**src/rtl/intr_ctrl_if.sv**
```systemverilog
// Software/CPU-facing bus of the interrupt controller: mask and pending-clear
// writes plus the INTR / INTR_ACK / INTR_DONE request handshake.
interface intr_ctrl_if #(
    parameter int N_SRC = 8,
    parameter int IDW   = (N_SRC > 1) ? $clog2(N_SRC) : 1
);
    logic             MASK_WE;
    logic [N_SRC-1:0] MASK_WDATA;
    logic             PCLR_WE;
    logic [N_SRC-1:0] PCLR_WDATA;
    logic             INTR;
    logic [IDW-1:0]   INTR_ID;
    logic             INTR_ACK;
    logic             INTR_DONE;

    // master = CPU / register-bus side, slave = interrupt controller
    modport master (
        output MASK_WE, MASK_WDATA, PCLR_WE, PCLR_WDATA, INTR_ACK, INTR_DONE,
        input  INTR, INTR_ID
    );

    modport slave (
        input  MASK_WE, MASK_WDATA, PCLR_WE, PCLR_WDATA, INTR_ACK, INTR_DONE,
        output INTR, INTR_ID
    );
endinterface

```
**src/rtl/intr_ctrl.sv**
```systemverilog
// Multi-source interrupt controller: synchronises N async lines, latches rising
// edges as pending bits, masks them and offers one fixed-priority request at a time.
module intr_ctrl #(
    parameter int N_SRC       = 8,
    parameter int SYNC_STAGES = 2
) (
    input  logic             CLK,
    input  logic             RST_N,
    input  logic [N_SRC-1:0] IRQ_IN,
    output logic [N_SRC-1:0] MASK,
    output logic [N_SRC-1:0] PENDING,
    intr_ctrl_if.slave       bus
);
    localparam int IDW = (N_SRC > 1) ? $clog2(N_SRC) : 1;

    typedef enum logic [1:0] {
        S_IDLE,
        S_REQ,
        S_SERVICE
    } state_t;

    logic [N_SRC-1:0] sync_q [SYNC_STAGES];
    logic [N_SRC-1:0] hist_q;
    logic [N_SRC-1:0] rise;

    logic [N_SRC-1:0] mask_q;
    logic [N_SRC-1:0] pend_q;
    logic [N_SRC-1:0] pend_d;
    logic [N_SRC-1:0] eligible;
    logic [N_SRC-1:0] sw_clr;
    logic [N_SRC-1:0] ack_clr;

    logic [IDW-1:0]   winner;
    logic             any_eligible;

    state_t           state_q, state_d;
    logic             intr_q, intr_d;
    logic [IDW-1:0]   id_q, id_d;

    // NOTE: the synchroniser array is cleared on reset so a line already high at
    // release is seen as exactly one rising edge.
    always_ff @(posedge CLK or negedge RST_N) begin
        if (!RST_N) begin
            for (int s = 0; s < SYNC_STAGES; s++) sync_q[s] <= '0;
            hist_q <= '0;
        end else begin
            // NOTE: non-blocking assignments make every stage sample the old value
            // of the previous stage, which is what turns this into a shift chain.
            sync_q[0] <= IRQ_IN;
            for (int s = 1; s < SYNC_STAGES; s++) sync_q[s] <= sync_q[s-1];
            hist_q <= sync_q[SYNC_STAGES-1];
        end
    end

    assign rise     = sync_q[SYNC_STAGES-1] & ~hist_q;
    assign eligible = pend_q & mask_q;

    // Lowest set index wins; scan from the top so the last hit is the lowest.
    always_comb begin
        winner       = '0;
        any_eligible = |eligible;
        for (int i = N_SRC - 1; i >= 0; i--) begin
            if (eligible[i]) winner = IDW'(i);
        end
    end

    always_ff @(posedge CLK or negedge RST_N) begin
        if (!RST_N) begin
            state_q <= S_IDLE;
            intr_q  <= 1'b0;
            id_q    <= '0;
        end else begin
            state_q <= state_d;
            intr_q  <= intr_d;
            id_q    <= id_d;
        end
    end

    always_comb begin
        // NOTE: every output of this block gets a default first, so no path
        // through the case statement can leave one unassigned and infer a latch.
        state_d = state_q;
        intr_d  = intr_q;
        id_d    = id_q;
        ack_clr = '0;

        unique case (state_q)
            S_IDLE: begin
                if (any_eligible) begin
                    state_d = S_REQ;
                    intr_d  = 1'b1;
                    id_d    = winner;
                end
            end
            S_REQ: begin
                // ACK beats withdraw when both happen in the same cycle.
                if (bus.INTR_ACK) begin
                    ack_clr = N_SRC'(1) << id_q;
                    intr_d  = 1'b0;
                    state_d = S_SERVICE;
                end else if (!eligible[id_q]) begin
                    intr_d  = 1'b0;
                    state_d = S_IDLE;
                end
            end
            S_SERVICE: begin
                intr_d = 1'b0;
                if (bus.INTR_DONE) state_d = S_IDLE;
            end
            default: begin
                state_d = S_IDLE;
                intr_d  = 1'b0;
            end
        endcase
    end

    // A new edge wins over a software or ACK clear of the same bit.
    assign sw_clr = bus.PCLR_WE ? bus.PCLR_WDATA : '0;
    assign pend_d = (pend_q & ~(sw_clr | ack_clr)) | rise;

    always_ff @(posedge CLK or negedge RST_N) begin
        if (!RST_N) begin
            pend_q <= '0;
            mask_q <= '0;
        end else begin
            pend_q <= pend_d;
            if (bus.MASK_WE) mask_q <= bus.MASK_WDATA;
        end
    end

    assign MASK        = mask_q;
    assign PENDING     = pend_q;
    assign bus.INTR    = intr_q;
    assign bus.INTR_ID = id_q;
endmodule
```
**src/flat_wrapper.sv**
```systemverilog
// flat-port wrapper written by rule: the top's interface ports become plain ports
module intr_ctrl_flat 
#(
    parameter int N_SRC       = 8,
    parameter int SYNC_STAGES = 2
)
  (CLK, RST_N, IRQ_IN, MASK, PENDING, bus_MASK_WE, bus_MASK_WDATA, bus_PCLR_WE, bus_PCLR_WDATA, bus_INTR_ACK, bus_INTR_DONE, bus_INTR, bus_INTR_ID);
  intr_ctrl_if #(.N_SRC(N_SRC)) bus_i ();
  input  logic CLK;
  input  logic RST_N;
  input  logic [N_SRC-1:0] IRQ_IN;
  output logic [N_SRC-1:0] MASK;
  output logic [N_SRC-1:0] PENDING;
  input wire logic [$bits(bus_i.MASK_WE)-1:0] bus_MASK_WE;
  input wire logic [$bits(bus_i.MASK_WDATA)-1:0] bus_MASK_WDATA;
  input wire logic [$bits(bus_i.PCLR_WE)-1:0] bus_PCLR_WE;
  input wire logic [$bits(bus_i.PCLR_WDATA)-1:0] bus_PCLR_WDATA;
  input wire logic [$bits(bus_i.INTR_ACK)-1:0] bus_INTR_ACK;
  input wire logic [$bits(bus_i.INTR_DONE)-1:0] bus_INTR_DONE;
  output wire logic [$bits(bus_i.INTR)-1:0] bus_INTR;
  output wire logic [$bits(bus_i.INTR_ID)-1:0] bus_INTR_ID;
  assign bus_i.MASK_WE = bus_MASK_WE;
  assign bus_i.MASK_WDATA = bus_MASK_WDATA;
  assign bus_i.PCLR_WE = bus_PCLR_WE;
  assign bus_i.PCLR_WDATA = bus_PCLR_WDATA;
  assign bus_i.INTR_ACK = bus_INTR_ACK;
  assign bus_i.INTR_DONE = bus_INTR_DONE;
  assign bus_INTR = bus_i.INTR;
  assign bus_INTR_ID = bus_i.INTR_ID;
  intr_ctrl #(.N_SRC(N_SRC), .SYNC_STAGES(SYNC_STAGES)) u_core (.CLK(CLK), .RST_N(RST_N), .IRQ_IN(IRQ_IN), .MASK(MASK), .PENDING(PENDING), .bus(bus_i));
endmodule
```
**config.mk**
```make
export PLATFORM = ihp-sg13g2
export DESIGN_NAME = intr_ctrl_flat
export DESIGN_NICKNAME = d
export VERILOG_FILES = /design/src/rtl/intr_ctrl_if.sv /design/src/rtl/intr_ctrl.sv /design/src/flat_wrapper.sv
export SDC_FILE = /design/constraint.sdc
export NUM_CORES = 1
export LEC_CHECK = 0
export BUFFER_PORTS_ARGS = -buffer_cell sg13g2_buf_4
export CAP_MARGIN = 40
export CORE_UTILIZATION = 25
export DETAILED_ROUTE_END_ITERATION = 8
export PLACE_DENSITY = 0.47
export SLEW_MARGIN = 20
export SYNTH_ARGS = -nofsm -noshare
export SYNTH_HDL_FRONTEND = slang
export SYNTH_SLANG_ARGS = --single-unit
```
**constraint.sdc**
```tcl
create_clock -name CLK -period 1.15 [get_ports CLK]
set_input_delay 0.1725 -clock CLK [delete_from_list [all_inputs] [get_ports CLK]]
set_output_delay 0.1725 -clock CLK [all_outputs]
set_load 0.01 [all_outputs]
```
# Word-level counts from Yosys, hierarchy flattened

Index checks and enable logic that the tools add are counted.

Bitwise gates (word level): 7
Order comparisons: 1
Equal/unequal tests: 5
Shift operators: 1
Reduce and logical (&&, ||, !) cells: 5
Muxes and demuxes: 22

Operator list:

| cell                  | number |
|---|---|
| $and A8 B8 Y8         | 3 |
| $mux W3               | 8 |
| $mux W8               | 3 |
| $not A8 Y8            | 2 |
| $or A8 B8 Y8          | 2 |
| $mux W2               | 4 |
| $reduce_or A8 Y1      | 1 |
| $shl A1 B3 Y8 const A | 1 |
| $pmux W2 S3           | 1 |
| $lt A3 B4 Y1 const B  | 1 |
| $mux W1               | 4 |
| $reduce_and A2 Y1     | 2 |
| $bmux W1 S3           | 1 |
| $ne A3 B3 Y1 const B  | 1 |
| $reduce_and A3 Y1     | 1 |
| $eq A2 B1 Y1 const B  | 1 |
| $eq A2 B2 Y1 const B  | 1 |
| $logic_not A2 Y1      | 1 |
| $ne A2 B1 Y1 const B  | 1 |
| $ne A2 B2 Y1 const B  | 1 |
| $pmux W1 S2           | 1 |

Bits of input ports: 30
Register bits: 46
Output and inout port bits: 20
Logic and storage cells: 49

# Depth between registers and ports, before layout

Gate-level depths: netlist (run 1).

Depth after elaboration: 9
Gate-level depth with buffers: 6
Gate-level depth less buffers: 5

# Worst setup path before layout (run 1)

OpenSTA, ideal clock, no wires.

Kind: reg2reg
Start: register u_core.id_q[0], in the netlist u_core.bus.INTR_ID[0]
End: register u_core.intr_q, in the netlist u_core.bus.INTR
Library setup time: 0.130 ns
Clock period less this slack: 0.900 ns
Required time: 1.020 ns
Buffers on the path: 1
Data arrival time: 0.770 ns
Cell stages (with the launch flop): 6
Slack: 0.250 ns
Cells stage by stage: dfrbpq_1 buf_8 mux4_1 nand2_2 nand4_1 o21ai_1

Word-level cells in the longest chain between the ends: 4

Ends and longest elaborated chain:

| element                            | RTL line         | text |
|---|---|---|
| from (decl)                        | intr_ctrl.sv:38  | `logic [IDW-1:0] id_q, id_d;` |
| from (signal assigned)             | intr_ctrl.sv:75  | `id_q <= id_d;` |
| $bmux W1 S3                        | intr_ctrl.sv:101 | `end else if (!eligible[id_q]) begin` |
| $mux W1 (implied by the code)      | intr_ctrl.sv:101 |  |
| $ne A3 B3 Y1 (no source line)      | --               |  |
| $reduce_and A2 Y1 (no source line) | --               |  |
| to (signal assigned)               | intr_ctrl.sv:74  | `intr_q <= intr_d;` |
| to (decl)                          | intr_ctrl.sv:37  | `logic intr_q, intr_d;` |

Every way passes these cells. The select of a mux whose other input is x is not followed.
A chain may end at the register's enable or synchronous reset.

# Worst setup path in the final report (run 1)

Start: register u_core.id_q[1], in the netlist u_core.bus.INTR_ID[1]
End: register u_core.intr_q, in the netlist u_core.bus.INTR

The elaborated chain is that of the path after synthesis.

==> out/qor_table.md, run 1 <==
| Parameter | This run |
|:---|:---|
| Outcome | complete, no violations |
| Top-level I/O count | 50 |
| Synth Flop Type | dfrbpq_1 |
| Drt via density | 5.55 |
| Period minus WS final | 1.00 ns |
| Type of element capturing the critical path | register |
| Net count of the finished layout | 257 |
| Depth of the worst register-to-register path | 5 |
| Well-tap cell count | 0 |
| Die Outline Area | 0.0224 sq mm |
| Category of the worst setup path launch point | register |
| Combined buffer and inverter count along the critical path | 1 |
| Mean routed wirelength per cell | 27.9 um |
| Maximum number of pins on one net before global-route repair | 9 |
| Wire length reported by the detailed router | 6330 um |
| Overall power consumption | 3.97 mW |
| Max-cap check violation count | 0 |
| Power density cells | 925 mW/mm^2 |
| Sequential share of the synthesized area | 68.5% |
| GRT Util Overall | 4.02% |
| Metal3 global-route usage | 6.52% |
| Die height | 150 um |
| First-pass GRT wire length | 9420 um |
| Arrival time of data at the critical path endpoint | 1.10 ns |
| Largest driver fanout on the critical path | 6 |
| Post-route cell area | 0.00429 sq mm |
| Grt total ovfl | 0 |
| Clock Pin Slew Worst Setup and Hold Paths | 0.04 ns |
| Pin slew with the least headroom to its limit | 0.232 ns |
| Depth of the CTS H-tree | 3 |
| Synthesized area divided by synthesized cell count | 21.9 sq um |
| Die X | 150 um |
| Part of the cycle the worst path needs | 87.0% |
| Cell count after placement | 210 |
| Clock tree from TritonCTS | done |
| Number of search-and-repair iterations in the first detailed-routing pass | 4 |
| CP required | 1.25 ns |
| Post-route insts no fill | 227 |
| Worst supply voltage drop on vdd | 11.5 mV |
| Syn nets | 180 |
| Number of hold violations in the final report | 0 |
| Antenna Nets Post-Route | 0 |
| Starting Density | 26.3% |
| Number of logic stages on the critical path including buffering | 5 |
| Largest cells by area after synthesis | dfrbpq_1, mux2_1, nand2_1 |
| Leakage power summed over all cells | 540 nW |
| Routability-driven placement congestion ratio | 0.473 |
| Number of standard-cell rows in the floorplan | 29 |
| Final slew viol count | 0 |
| Max_slew headroom | 90.8% |
| Mapped Cells | 150 |
| Worst-case clock skew | 0.00431 ns |
| Max Clk Rate | 1.00 GHz |
| Root buffer selected by CTS | buf_4 |
| Flip-flop and latch count after synthesis | 46 |
| Unrepaired setup endpoints after global routing | no |
| Placeable core region | 0.0125 sq mm |
| Number of buffers created by CTS | 9 |
| Clock insertion delay at the later pin of the skew report | 0.23 ns |
| Number of different library cells in the post-synthesis netlist | 22 |
| Stage delay of the slowest cell on the critical path | 0.24 ns |
| Dominant cell by count in the synthesized netlist | dfrbpq_1 |
| CTS sink count | 46 |
| Total negative setup slack | 0 ns |
| Final HPWL DP | 5010 um |
| Number of antenna cells inserted | 0 |
| Number of max-fanout violations in the final report | 0 |
| Cell area after placement | 0.00405 sq mm |
| Vias after detailed routing | 1260 |
| CP top delay family | flip-flops |
| Fraction of synthesized cell area taken by the top area cell type | 68.5% |
| Metal4 global-route usage | 0% |
| DRC violations left | 0 |
| Count of buffers from port buffering | 49 |
| Crit Path Class | reg -> reg |
| Final Setup Violations | 0 |
| Leading cell types by count after synthesis | dfrbpq_1, nand2_1, inv_1 |
| Global Route Metal2 Usage | 9.91% |
| Antenna violations before repair | 0 |
| FILL cells | 810 |
| Max stage delay cell, worst path | dfrbpq_1 |
| Vias in the first global route | 1375 |
| Starting DRC count in detailed routing | 45 |
| Summed instance area of the synthesized netlist | 0.00329 sq mm |
| Total number of yosys warnings | 1 |
| Library cell with the largest summed area after synthesis | dfrbpq_1 |
| Share of final-layout standard cells stronger than drive strength 1 | 27.3% |
| Gr busiest metal | Metal2 |
| Synth-to-layout area growth | 30.4% |
| Hold WC Path Type | in -> reg |
| Number of stages on the worst hold path | 1 |
| Number of buffers between clock root and the deepest sink | 2 |
| Cell-by-cell listing of the critical path | buf_1 > mux4_1 > nand2_2 > nand4_1 > o21ai_1 |
==> power by group <==
part / internal, mW / switching [mW] / total, mW
clock network: 0.292 / 0.326 / 0.619
registers: 2.40 / 0.139 / 2.54
logic: 0.445 / 0.370 / 0.815
==> metrics by stage <==
stage / worst slack (ns) / util (%) / hold slack, ns
finish: 0.150 / 34.3 / 0.0311
global route: 0.0639 / 34.3 / 0.00131
CTS: 0.0813 / 33.5 / 0.0155
detailed placement: 0.0989 / 32.4 / 0.184
global placement: 0.0856 / 32.4 / 0.184
floorplan: 0.250 / - / 0.184
==> path summary, 6_finish.rpt <==
path,startpoint,end,slack (ns)
min reg2reg,u_core.sync_q[14],u_core.sync_q[6],0.19
max reg2reg,u_core.bus.INTR_ID[1],u_core.bus.INTR,0.15
min,IRQ_IN[5],u_core.sync_q[13],0.03
min in group asynchronous,RST_N,u_core.sync_q[4],0.28
max,u_core.bus.INTR_ID[1],u_core.bus.INTR,0.15
max in group asynchronous,RST_N,u_core.hist_q[1],0.68
==> logic make-up after synthesis <==
kind of cell	after synthesis	synth area share (%)
muxes	10	6.12
DFF	46	68.5
AOI/OAI and AO/OA	28	8.65
buffers and inverters	17	3.97
and+or+nand+nor	49	12.8
==> final cells by class <==
class / count / area (sq um) / share of cell area [%]
sequential: 46 / 2260 / 52.5
timing repair buffer: 69 / 913 / 21.3
multi-input combinational: 87 / 907 / 21.1
clock buffer: 9 / 131 / 3.04
inverter: 14 / 76.2 / 1.78
clock inverter: 2 / 10.9 / 0.254
==> layout by cell type, fill, tap and decap left out, drive strengths merged <==
master / n
o21ai: 13
nand3b: 2
or2: 1
mux4: 1
nand2: 20
a21oi: 5
and2: 2
a221oi: 3
dfrbpq: 46
nor2b: 3
inv: 16
a22oi: 6
nand3: 7
nor2: 3
nand2b: 9
buf: 72
a21o: 1
nand4: 2
dlygate4sd3: 6
mux2: 9
==> sequential cells by signal, indices dropped and copies added, names as in the netlist <==
signal and count:
u_core.state_q 2, u_core.bus.INTR 1, u_core.bus.INTR_ID 3, u_core.hist_q 8, u_core.PENDING 8, u_core.sync_q 16, u_core.MASK 8
==> layer usage <==
layer	routed length [um]	share of wire [%]
Metal2	3650	58
Metal3	2630	42
Metal4	52	0.82
Metal5	0	0
==> repair_timing <==
| item | CTS | global route |
|---|---|---|
| hold endpoints to repair | 0 | 6 |
| setup endpoints to repair | 0 | 1 |
| resized for setup | 0 | 1 |
| hold buffers | 0 | 6 |
| setup buffers | 0 | 0 |
(Power assumes the default switching activity.)
==> run 2: changes to the inputs <==
Settings changed: CORE_UTILIZATION 25 to 45, PLACE_DENSITY 0.47 to 0.74.
==> run 2 against run 1 <==
Effect of this change:
- critical path depth rose by 1
- maximum frequency is 3.7% lower
- via count rose by 3.4%
- sequential power about the same
- critical path type unchanged
- setup slack worse by 0.039 ns
- largest power group unchanged
- design area about the same
- non-clock buffer count down 3
==> out/qor_table.md, run 2 (synthesized netlist as in run 1, its figures left out) <==
| Parameter | This run |
|:---|:---|
| Outcome | complete, no violations |
| Min setup slack post-route | 0.111 ns |
| Category of the worst setup path launch point | register |
| Share of final-layout standard cells stronger than drive strength 1 | 27.7% |
| Endpoint, Worst Hold | u_core.sync_q[11] |
| Placeable core region | 0.00707 sq mm |
| Length of routed wiring on Metal2 | 3440 um |
| Max reg flops | 16 |
| Final Setup Violations | 0 |
| Drt via density | 5.82 |
| Final slew viol count | 0 |
| Arrival time of data at the critical path endpoint | 1.13 ns |
| Overall power consumption | 3.95 mW |
| Period minus WS final | 1.04 ns |
| Vias in the first global route | 1366 |
| Setup slack at placement | 0.137 ns |
| Metal3 routed wirelength | 2210 um |
| Total negative setup slack | 0 ns |
| Vias after detailed routing | 1303 |
| Highest signal layer in the routed design | Metal5 |
| Number of buffers between clock root and the deepest sink | 2 |
| Count of buffers from port buffering | 49 |
| Leakage power summed over all cells | 204 nW |
| Max stage delay cell, worst path | dfrbpq_1 |
| GRT Util Overall | 5.96% |
| Metal4 WL | 68 um |
| Die height | 121 um |
| Clock Pin Slew Worst Setup and Hold Paths | 0.05 ns |
| Max-cap check violation count | 0 |
| Starting DRC count in detailed routing | 62 |
| Combined buffer and inverter count along the critical path | 1 |
| Number of antenna cells inserted | 0 |
| Pin slew with the least headroom to its limit | 0.228 ns |
| Root buffer selected by CTS | buf_4 |
| Number of stages on the worst hold path | 1 |
| Wire length reported by the detailed router | 5740 um |
| Depth of the CTS H-tree | 3 |
| Number of buffers created by CTS | 9 |
| CP required | 1.24 ns |
| Max Clk Rate | 0.963 GHz |
| Final HPWL DP | 4570 um |
| Hold wc startpoint | IRQ_IN[3] |
| Top-level I/O count | 50 |
| CP top delay family | simple AND/OR/NAND/NOR gates |
| Depth of the worst register-to-register path | 6 |
| Reg-to-reg endpoint | u_core.bus.INTR |
| DRC violations left | 0 |
| Clock tree from TritonCTS | done |
| Number of max-fanout violations in the final report | 0 |
| Starting Density | 46.6% |
| Part of the cycle the worst path needs | 90.3% |
| Die X | 121 um |
| Flop-to-flop setup slack | 0.11 ns |
| Antenna Nets Post-Route | 0 |
| Well-tap cell count | 0 |
| Type of element capturing the critical path | register |
| CTS sink count | 46 |
| Top reg by flops | u_core.sync_q |
| Antenna violations before repair | 0 |
| Mean routed wirelength per cell | 25.6 um |
| Largest driver fanout on the critical path | 8 |
| Net count of the finished layout | 254 |
| Worst supply voltage drop on vdd | 5.18 mV |
| Cell type with the highest occurrence count on the critical path | nand4_1 |
| Most frequent cells in the layout | buf_4, dfrbpq_1, nand2_1, inv_1, o21ai_1 |
| Unrepaired setup endpoints after global routing | no |
| Synth-to-layout area growth | 30.5% |
| Routability-driven placement congestion ratio | 0.476 |
| FILL cells | 365 |
| Crit Path Class | reg -> reg |
| Worst-case clock skew | 0.00661 ns |
| Number of search-and-repair iterations in the first detailed-routing pass | 4 |
| Hold WC Path Type | in -> reg |
| First-pass GRT wire length | 9090 um |
| Setup bufs post-CTS | 0 |
| Maximum number of pins on one net before global-route repair | 9 |
| Number of hold violations in the final report | 0 |
| Reg-to-Reg Start | u_core.bus.INTR_ID[1] |
| Most common cell after layout, fill and taps aside | buf_4 |
| Cell-by-cell listing of the critical path | buf_1 > nand3b_1 > a21o_1 > nand4_1 > nand4_1 > o21ai_1 |
| Grt total ovfl | 0 |
| Stage delay of the slowest cell on the critical path | 0.24 ns |
| Die Outline Area | 0.0145 sq mm |
| Number of standard-cell rows in the floorplan | 22 |
| Clock insertion delay at the later pin of the skew report | 0.23 ns |
| Max_slew headroom | 90.9% |
| Power density cells | 921 mW/mm^2 |
==> run 2: changes by cell type in the layout (fill, tap and decap cells not counted) <==
cell	before	now
buf_1	13	8
dlygate4sd3_1	6	7
dfrbpq_2	1	0
buf_8	0	1
dfrbpq_1	45	46
==> run 2: area by class of cell <==
type / count / area (sq um) / share of cell area, %
sequential: 46 / 2250 / 52.5
timing repair buffer: 66 / 916 / 21.3
multi-input combinational: 87 / 907 / 21.1
clock buffer: 9 / 131 / 3.04
inverter: 14 / 76.2 / 1.77
clock inverter: 2 / 10.9 / 0.253
==> run 2: how the worst max path moves through the flow <==
stage / from / endpoint / slack (ns) / cells past startpoint
after floorplan: u_core.bus.INTR_ID[0] / u_core.bus.INTR / 0.25 / 5
after global placement: u_core.bus.INTR_ID[1] / u_core.bus.INTR / 0.19 / 6
after detailed placement: u_core.bus.INTR_ID[1] / u_core.bus.INTR / 0.14 / 6
after CTS: u_core.bus.INTR_ID[1] / u_core.bus.INTR / 0.12 / 6
after global routing: u_core.bus.INTR_ID[0] / u_core.bus.INTR / 0.04 / 6
final: u_core.bus.INTR_ID[1] / u_core.bus.INTR / 0.11 / 6
==> run 2: metrics by stage <==
| step | std cells | utilization, % | hold WS [ns] | cell area [sq um] |
|---|---|---|---|---|
| after floorplan | 150 | - | 0.184 | 3290 |
| after global placement | 206 | 57.2 | 0.185 | 4040 |
| after detailed placement | 206 | 57.2 | 0.184 | 4040 |
| after CTS | 217 | 59.2 | 0.0193 | 4180 |
| after global routing | 224 | 60.8 | 0.000793 | 4290 |
| final | 224 | 60.8 | 0.0334 | 4290 |
==> run 2: timing repair <==
action | CTS | global route
hold buffers | 0 | 7
hold endpoints to repair | 0 | 7
resized for setup | 0 | 0
==> run 2: metal layers <==
| metal | up-vias | global-route usage (%) |
|---|---|---|
| Metal1 | 697 | - |
| Metal2 | 585 | 16.7 |
| Metal3 | 19 | 8.17 |
| Metal4 | 2 | 0 |
| Metal5 | - | 0 |
==> run 2: where the power goes <==
group,internal (mW),switching [mW]
combinational,0.444,0.332
clock,0.293,0.338
sequential,2.40,0.151
==> run 3: changes to the inputs <==
Settings changed: REMOVE_ABC_BUFFERS set to 1.
==> run 3 against run 2 <==
Effect of this change:
- count of clock-buffer cells in the layout unchanged
- critical path type unchanged
- highest routed layer is now Metal4
- design area fell by 1.1%
- first-iteration DRC count increased by 48%
- power is 0.47% lower
- largest cell class unchanged
- combinational power is essentially flat
- final cell count down 1.3%
- die area stayed put
- sequential share of layout area grew 0.61 points
- clock power down 4.0%
- global-route usage about the same
- via count down 2.5%
- clock skew shrank 0.0035 ns
==> out/qor_table.md, run 3 (synthesized netlist as in run 1, its figures left out) <==
| Parameter | This run |
|:---|:---|
| Outcome | complete, no violations |
| Top-level I/O count | 50 |
| Type of element capturing the critical path | register |
| Most frequent cells in the layout | buf_4, dfrbpq_1, nand2_1, inv_1, o21ai_1 |
| Max_slew headroom | 90.7% |
| Leakage power summed over all cells | 209 nW |
| Well-tap cell count | 0 |
| Drt via density | 5.75 |
| Pin slew with the least headroom to its limit | 0.234 ns |
| Number of search-and-repair iterations in the first detailed-routing pass | 4 |
| GRT Util Overall | 5.95% |
| Utilization after layout | 60.1% |
| Max-cap check violation count | 0 |
| First-pass GRT wire length | 9010 um |
| Part of the cycle the worst path needs | 89.5% |
| Total negative setup slack | 0 ns |
| Antenna Nets Post-Route | 0 |
| Routability-driven placement congestion ratio | 0.472 |
| Final slew viol count | 0 |
| Highest signal layer in the routed design | Metal4 |
| Worst-case clock skew | 0.00312 ns |
| Setup slack at placement | 0.154 ns |
| Max reg flops | 16 |
| Hold_ws | 0.0339 ns |
| Max Clk Rate | 0.972 GHz |
| Die height | 121 um |
| Power density cells | 927 mW/mm^2 |
| Synth-to-layout area growth | 29.0% |
| Clock tree from TritonCTS | done |
| Arrival time of data at the critical path endpoint | 1.12 ns |
| Maximum number of pins on one net before global-route repair | 9 |
| Root buffer selected by CTS | buf_4 |
| Category of the worst setup path launch point | register |
| Placeable core region | 0.00707 sq mm |
| Metal3 routed wirelength | 2130 um |
| Net count of the finished layout | 251 |
| Number of max-fanout violations in the final report | 0 |
| Clock insertion delay at the later pin of the skew report | 0.23 ns |
| Die X | 121 um |
| Min setup slack post-route | 0.121 ns |
| Starting Density | 46.6% |
| Unrepaired setup endpoints after global routing | no |
| Stage delay of the slowest cell on the critical path | 0.26 ns |
| Most common cell after layout, fill and taps aside | buf_4 |
| Share of final-layout standard cells stronger than drive strength 1 | 27.1% |
| DRC violations left | 0 |
| Wire length reported by the detailed router | 5790 um |
| Share of power burned in registers | 64.9% |
| Logic pwr share | 19.7% |
| Period minus WS final | 1.03 ns |
| Mean routed wirelength per cell | 26.2 um |
| Number of buffers between clock root and the deepest sink | 2 |
| Number of hold violations in the final report | 0 |
| Number of buffers created by CTS | 9 |
| Vias in the first global route | 1318 |
| Grt total ovfl | 0 |
| Max stage delay cell, worst path | dfrbpq_1 |
| Crit Path Class | reg -> reg |
| Vias after detailed routing | 1271 |
| Metal4 WL | 97 um |
| Total net switching power | 0.807 mW |
| Hold WC Path Type | in -> reg |
| Largest driver fanout on the critical path | 7 |
| Cell Int Power | 3.13 mW |
| Final Setup Violations | 0 |
| CP required | 1.25 ns |
| Cell-by-cell listing of the critical path | nor2_1 > nand3_1 > nand4_1 > nand4_1 > o21ai_1 |
| Starting DRC count in detailed routing | 92 |
| Proportion of total power due to net switching | 20.5% |
| Clock Pin Slew Worst Setup and Hold Paths | 0.05 ns |
| CTS-repair resized insts | 0 |
| CTS sink count | 46 |
| Final HPWL DP | 4570 um |
| Antenna violations before repair | 0 |
| Number of standard-cell rows in the floorplan | 22 |
| Length of routed wiring on Metal2 | 3560 um |
| Die Outline Area | 0.0145 sq mm |
| Top reg by flops | u_core.sync_q |
| Cell type with the highest occurrence count on the critical path | nand4_1 |
| Count of buffers from port buffering | 49 |
| Number of antenna cells inserted | 0 |
| Worst supply voltage drop on vdd | 5.53 mV |
| Clock share of power | 15.4% |
| Depth of the CTS H-tree | 3 |
[run 3: worst paths after layout]
| check | from | endpoint | slack, ns | cells after the start |
|---|---|---|---|---|
| worst max register to register | u_core.bus.INTR_ID[0] | u_core.bus.INTR | 0.12 | 5 |
| worst min-delay path | IRQ_IN[1] | u_core.sync_q[9] | 0.03 | 1 |
| worst min register to register | u_core.sync_q[9] | u_core.sync_q[1] | 0.20 | 0 |
| worst max-delay path | u_core.bus.INTR_ID[0] | u_core.bus.INTR | 0.12 | 5 |
| max in group asynchronous | RST_N | u_core.MASK[4] | 0.70 | 2 |
| min in group asynchronous | RST_N | u_core.hist_q[7] | 0.15 | 1 |
[run 3: layer usage]
layer   vias to the layer above  GRT usage (%)
Metal2                      561           17.0
Metal4                        0              0
Metal1                      690              -
Metal3                       20           7.92
Metal5                        -              0
[run 3: cell type report]
cell class,count,area (sq um)
flip-flops and latches,46,2250
repair buffers,63,867
clock inverters,2,10.9
clock buffers,9,131
multi-input cells,87,907
inverters,14,76.2
fillers,358,2820
[run 3: what timing repair did]
item                                    4_1_cts  5_1_grt
setup buffers                                 0        0
endpoints found under the setup margin        0        0
endpoints found under the hold margin         0        6
hold buffers                                  0        6
[run 3: critical path: cells and delay by family, from the launching register on]
family / cells / cell delay (ns)
AO/OA/AOI/OAI: 1 / 0.11
flip-flops: 1 / 0.26
AND/OR/NAND/NOR: 4 / 0.51
[run 3: power groups by stage]
stage	logic (mW)	registers (mW)	clock network, mW
2_1_floorplan	0.376	2.57	0
3_5_place_dp	0.760	2.58	0
6_report	0.776	2.55	0.605
5_1_grt	0.849	2.58	0.686
4_1_cts	0.765	2.55	0.628
3_3_place_gp	0.744	2.57	0
[run 3: metrics by stage]
step | area (sq um) | power [mW] | std cells
after floorplan | 3240 | 2.95 | 147
after global placement | 4010 | 3.31 | 204
after detailed placement | 4010 | 3.34 | 204
after CTS | 4150 | 3.95 | 215
after global routing | 4250 | 4.12 | 221
final | 4250 | 3.94 | 221
